File: config.mk
export PLATFORM = ihp-sg13g2
export DESIGN_NAME = uart_tx
export DESIGN_NICKNAME = d
export VERILOG_FILES = /design/src/rtl/uart_pkg.sv /design/src/rtl/uart_baud_cnt.sv /design/src/rtl/uart_tx.sv
export SDC_FILE = /design/constraint.sdc
export NUM_CORES = 1
export LEC_CHECK = 0
export ABC_AREA = 1
export BUFFER_PORTS_ARGS = -buffer_cell sg13g2_buf_2
export CORE_MARGIN = 24
export CORE_UTILIZATION = 52
export CTS_CLUSTER_SIZE = 8
export DETAILED_ROUTE_END_ITERATION = 8
export PLACE_DENSITY = 0.79
export SLEW_MARGIN = 20
export SYNTH_ARGS = -nofsm -noshare
export SYNTH_HDL_FRONTEND = slang
export SYNTH_SLANG_ARGS = --single-unit
File: constraint.sdc
create_clock -name clk_i -period 3.7 [get_ports clk_i]
set_clock_uncertainty 0.2 [all_clocks]
set_input_delay 0.37 -clock clk_i [delete_from_list [all_inputs] [get_ports clk_i]]
set_output_delay 0.37 -clock clk_i [all_outputs]
set_load 0.03 [all_outputs]
File: src/rtl/uart_pkg.sv
// Shared definitions for the UART transmit and receive paths.
// Contents: parity mode encodings, transmitter FSM state codes, the
// bit-counter width and a helper that derives clocks per bit.
package uart_pkg;

    // Parity mode encodings used by the PARITY parameter
    localparam int PARITY_NONE = 0;
    localparam int PARITY_EVEN = 1;
    localparam int PARITY_ODD  = 2;

    // Transmitter FSM states
    localparam logic [2:0] ST_IDLE   = 3'd0;
    localparam logic [2:0] ST_START  = 3'd1;
    localparam logic [2:0] ST_DATA   = 3'd2;
    localparam logic [2:0] ST_PARITY = 3'd3;
    localparam logic [2:0] ST_STOP   = 3'd4;

    // Counts up to 8 data bits or 2 stop bits
    localparam int BIT_CNT_W = 3;

    // Integer bit period in clocks; the remainder is dropped
    function automatic int clks_per_bit(input int clk_freq, input int baud);
        return clk_freq / baud;
    endfunction

endpackage

File: src/rtl/uart_baud_cnt.sv
// Bit-period counter shared by the UART paths.
// Counts 0..CLKS_PER_BIT-1 and wraps, pulsing bit_done on the last count.
// Ports:
//   clk      system clock, rising edge
//   rst      asynchronous active-high reset, counter to 0
//   clear    hold the counter at 0 (used while the line is idle)
//   bit_done high on the final clock of a bit period
module uart_baud_cnt #(
    parameter int CLKS_PER_BIT = 1041
) (
    input  logic clk,
    input  logic rst,
    input  logic clear,
    output logic bit_done
);

    localparam int CNT_W = (CLKS_PER_BIT > 1) ? $clog2(CLKS_PER_BIT) : 1;
    localparam logic [CNT_W-1:0] LAST = CNT_W'(CLKS_PER_BIT - 1);

    logic [CNT_W-1:0] cnt;

    // Wrapping on bit_done is what reloads the count at each bit/state change
    assign bit_done = (cnt == LAST) && !clear;

    always_ff @(posedge clk or posedge rst) begin
        if (rst) begin
            cnt <= '0;
        end else if (clear || (cnt == LAST)) begin
            cnt <= '0;
        end else begin
            cnt <= cnt + 1'b1;
        end
    end

endmodule

File: src/rtl/uart_tx.sv
// UART transmitter: serialises words from a valid/ready source into
// start / data (LSB first) / optional parity / stop frames.
// Ports:
//   clk_i    system clock, rising edge
//   rst_i    asynchronous active-high reset; aborts any frame
//   data_i   word to send, captured only on a handshake
//   valid_i  source offers data_i
//   ready_o  a word is accepted on this cycle's edge if valid_i is high
//   tx_o     serial line, idle high, driven straight from a flop
//   busy_o   a frame is in progress
module uart_tx
    import uart_pkg::*;
#(
    parameter int CLK_FREQ   = 10000000,
    parameter int BAUD       = 9600,
    parameter int DATA_WIDTH = 7,
    parameter int PARITY     = 0,
    parameter int STOP_BITS  = 1
) (
    input  logic                  clk_i,
    input  logic                  rst_i,
    input  logic [DATA_WIDTH-1:0] data_i,
    input  logic                  valid_i,
    output logic                  ready_o,
    output logic                  tx_o,
    output logic                  busy_o
);

    localparam int CLKS_PER_BIT = clks_per_bit(CLK_FREQ, BAUD);
    localparam logic [BIT_CNT_W-1:0] LAST_DATA = BIT_CNT_W'(DATA_WIDTH - 1);
    localparam logic [BIT_CNT_W-1:0] LAST_STOP = BIT_CNT_W'(STOP_BITS - 1);

    logic [2:0]            state;
    logic [BIT_CNT_W-1:0]  bit_cnt;
    logic [DATA_WIDTH-1:0] shreg;
    logic                  par_bit;
    logic                  bit_done;
    logic                  last_stop;
    logic                  xfer;

    function automatic logic parity_of(input logic [DATA_WIDTH-1:0] d);
        return (PARITY == PARITY_ODD) ? ~^d : ^d;
    endfunction

    uart_baud_cnt #(
        .CLKS_PER_BIT(CLKS_PER_BIT)
    ) u_baud (
        .clk      (clk_i),
        .rst      (rst_i),
        .clear    (state == ST_IDLE),
        .bit_done (bit_done)
    );

    assign last_stop = (bit_cnt == LAST_STOP);
    // Accepting on the final stop clock lets frames run back-to-back
    assign ready_o   = (state == ST_IDLE) ||
                       ((state == ST_STOP) && bit_done && last_stop);
    assign xfer      = valid_i && ready_o;
    assign busy_o    = (state != ST_IDLE);

    // tx_o is loaded with the level of the bit being entered, so the line
    // changes on the same edge as the state and never glitches.
    always_ff @(posedge clk_i or posedge rst_i) begin
        if (rst_i) begin
            state   <= ST_IDLE;
            bit_cnt <= '0;
            shreg   <= '0;
            par_bit <= 1'b0;
            tx_o    <= 1'b1;
        end else begin
            case (state)
                ST_IDLE: begin
                    if (xfer) begin
                        shreg   <= data_i;
                        par_bit <= parity_of(data_i);
                        bit_cnt <= '0;
                        state   <= ST_START;
                        tx_o    <= 1'b0;
                    end
                end
                ST_START: begin
                    if (bit_done) begin
                        state   <= ST_DATA;
                        bit_cnt <= '0;
                        tx_o    <= shreg[0];
                    end
                end
                ST_DATA: begin
                    if (bit_done) begin
                        if (bit_cnt == LAST_DATA) begin
                            bit_cnt <= '0;
                            if (PARITY != PARITY_NONE) begin
                                state <= ST_PARITY;
                                tx_o  <= par_bit;
                            end else begin
                                state <= ST_STOP;
                                tx_o  <= 1'b1;
                            end
                        end else begin
                            bit_cnt <= bit_cnt + 1'b1;
                            shreg   <= shreg >> 1;
                            // shreg[1] becomes shreg[0] after this shift
                            tx_o    <= shreg[1];
                        end
                    end
                end
                ST_PARITY: begin
                    if (bit_done) begin
                        state   <= ST_STOP;
                        bit_cnt <= '0;
                        tx_o    <= 1'b1;
                    end
                end
                ST_STOP: begin
                    if (bit_done) begin
                        if (last_stop) begin
                            bit_cnt <= '0;
                            if (xfer) begin
                                shreg   <= data_i;
                                par_bit <= parity_of(data_i);
                                state   <= ST_START;
                                tx_o    <= 1'b0;
                            end else begin
                                state   <= ST_IDLE;
                            end
                        end else begin
                            bit_cnt <= bit_cnt + 1'b1;
                        end
                    end
                end
                default: begin
                    state <= ST_IDLE;
                    tx_o  <= 1'b1;
                end
            endcase
        end
    end

endmodule

==> impl_results.md <==
* Reg2reg end: shreg[2]
* Library cells used by synthesis at 25
* Crit start category: flop
* DIE WIDTH at 117 µm
* Hold Path Depth at 2
* Hpwl dp at 3020 µm
* Worst hold margin at 0.0990 ns
* Hold EP: shreg[0]
* Tot GR Track Use at 0.0406
* Slew @ Worst Pin at 0.415 ns
* Pins over their fanout limit at 0
* Die ar. at 13,700 µm²
* Post-Syn Area per Cell at 14.9 µm²
* Largest net degree at the start of global routing at 9
* Post-CTS setup buffer count at 0
* CTS Buffer Depth at 2
* Max incr delay on CP at 0.22 ns
* Final Max Tran Viols at 0
* Area of the mapped netlist at 2470 µm²
* Cts hold-fix bufs at 0
* Post-cts resize count at 0
* Final worst-path cycle share at 0.444
* Pre-CTS WS at 2.24 ns
* Wirelength, routed at 3790 µm
* Crit-path max FO at 3
* Well Taps at 0
* Vias per cell at 5.95
* Initial core utilization at 0.561
* Worst Hold Launch: shreg[0]
* # rows at 17
* 1st-pass router iterations at 4
* Top-Level Pins at 13
* Drt initial violations at 54
* Final Hold Vio Count at 0
* Synth Instances at 166
* TNS Setup at 0 ns
* CTS H-Tree Depth at 2
* Post-DRT Antenna Nets at 0
* TritonCTS buffer count at 5
* Max IR drop VDD at 3380 µV
* Die Height at 117 µm
* DRC Markers at 0
* Layout Cells excl Fill at 188
* Crit path DAT at 1.07 ns
* Critical-path top delay cell: dfrbpq_1
* Leakage at 121 nW
* #FFs+latches synth at 25
* Setup slack after layout at 2.06 ns
* Critical R2R Launch: u_baud.cnt[0]
* Initial antenna violation count at 0
* Setup Viol. Count Final at 0
* Ordered cell list for the critical path: nor2_2, nand2_2, nor2_2, nand4_1, a21oi_1, buf_2
* Total nets after synthesis at 176
* Fraction of layout cells with a size suffix above 1 at 0.197
* Clock sinks at 25
* Reg2reg setup slack at 2.21 ns
* Final nets at 197
* Unrepaired setup endpoints after global routing: false
* Ant diodes at 0
* Warnings, synthesis at 1
* Final GP Congestion at 0.474
* Later-pin clock latency in the skew report at 0.21 ns
* Fmax at 609 MHz
* Routed WL per cell at 20.2 µm
* Vias at 1,118
* Reg2reg path depth at 10
* First-pass GRT wire length at 6360 µm
* Final Critical Period at 1.64 ns
* Hold/Removal Path Class: flop to flop
* Max-cap viol count at 0
* CORE AREA at 4410 µm²
* PD cells at 169 nW/µm²
* Outcome: completed
* # port buffers at 12
* Crit end category: output pin
* CTS clk-pin slew, worst paths at 0.07 ns
* Sequential area share after synthesis at 0.495
* Crit Path Category: flop to output pin
* Vias in the first global route at 1,100
* Relative slew slack at 0.835
* Layout area overhead at 7.11%
* Root Driver: buf_2
* Total grt overflow at 0
* WP data required at 3.13 ns
* Final core utilization at 0.601
* Placed Cells at 180
* CTS tree: built
* Most frequent CP cell: nor2_2
-- state kept, by name (all words and copies together), names as in the netlist --
signal and count:
state 3, tx_o 1, u_baud.cnt 11, bit_cnt 3, shreg 7
-- how the worst max path moves through the flow --
stage | to | cells past startpoint | from | slack (ns)
after floorplan | ready_o | 4 | state[2] | 2.30
after global placement | shreg[5] | 10 | u_baud.cnt[0] | 2.31
after detailed placement | shreg[4] | 8 | bit_cnt[0] | 2.24
after CTS | ready_o | 4 | bit_cnt[0] | 2.04
after global routing | ready_o | 4 | bit_cnt[0] | 1.90
final | ready_o | 6 | u_baud.cnt[0] | 2.06
-- cell type report --
class | count | area [µm²]
fillers | 243 | 1760
flip-flops and latches | 25 | 1220
multi-input cells | 118 | 1100
repair buffers | 17 | 145
inverters | 20 | 122
clock buffers | 5 | 45.4
clock inverters | 3 | 16.3
-- logic make-up (layout without fill, tap and decap cells) --
| kind of cell | count (synthesis) | count (layout) | synth area share |
|---|---|---|---|
| and+or+nand+nor | 99 | 99 | 0.348 |
| DFF | 25 | 25 | 0.495 |
| buffers and inverters | 23 | 45 | 0.0616 |
| AOI/OAI and AO/OA | 12 | 12 | 0.0455 |
| muxes | 6 | 6 | 0.0440 |
| xor gates and xnor gates | 1 | 1 | 0.00587 |
-- placed cells by master (no fill, tap or decap), drive strengths merged, types with 2 or more instances in the layout --
cell / netlist / layout
nand2: 35 / 35
nor2: 29 / 29
dfrbpq: 25 / 25
inv: 20 / 23
buf: 3 / 22
nor3: 16 / 16
nand3: 11 / 11
o21ai: 8 / 8
mux2: 6 / 6
a21oi: 3 / 3
nor2b: 3 / 3
nand4: 2 / 2
-- synthesized netlist by cell type --
cell       n  area share
nor3_2     2       0.013
a21o_1     1      0.0051
nand2_2    8       0.035
nand2b_1   1      0.0037
buf_2      1      0.0037
buf_4      1      0.0059
inv_4      2      0.0088
nand3b_1   1      0.0051
xnor2_1    1      0.0059
dfrbpq_1  25        0.49
o21ai_1    8       0.029
nor2_1    23       0.067
a21oi_1    3       0.011
nor2_2     6       0.026
nand3_1   11       0.040
nor2b_2    1      0.0051
nor3_1    14       0.051
inv_2      1      0.0029
buf_1      1      0.0029
nand4_1    2      0.0088
inv_1     17       0.037
nand2_1   27       0.079
mux2_1     6       0.044
nor2b_1    2      0.0073
and3_1     1      0.0051
-- critical path: cells and delay by family (launching register included) --
kind,cells,cell delay [ns]
compound gates,1,0.10
buf+inv,1,0.13
flops,1,0.22
simple gates,4,0.41
-- per-layer routing --
metal   GRT usage  wire [µm]  vias up  part of all wire
Metal1          -          -      598                 -
Metal2      0.105       2030      498              0.53
Metal3     0.0624       1680       22              0.44
Metal4          0         86        0             0.023
Metal5          0          0        -                 0
-- power breakdown --
part | switching [mW] | internal, mW
clock network | 0.0568 | 0.0296
registers | 0 | 0.352
logic | 0.00494 | 0.00452
-- stage by stage --
step	total power, mW	instance area (µm²)
2_1_floorplan	0.364	2470
3_3_place_gp	0.369	2590
3_5_place_dp	0.369	2590
4_1_cts	0.450	2650
5_1_grt	0.460	2650
6_report	0.448	2650
No activity file was read; power rests on OpenSTA's default activity.
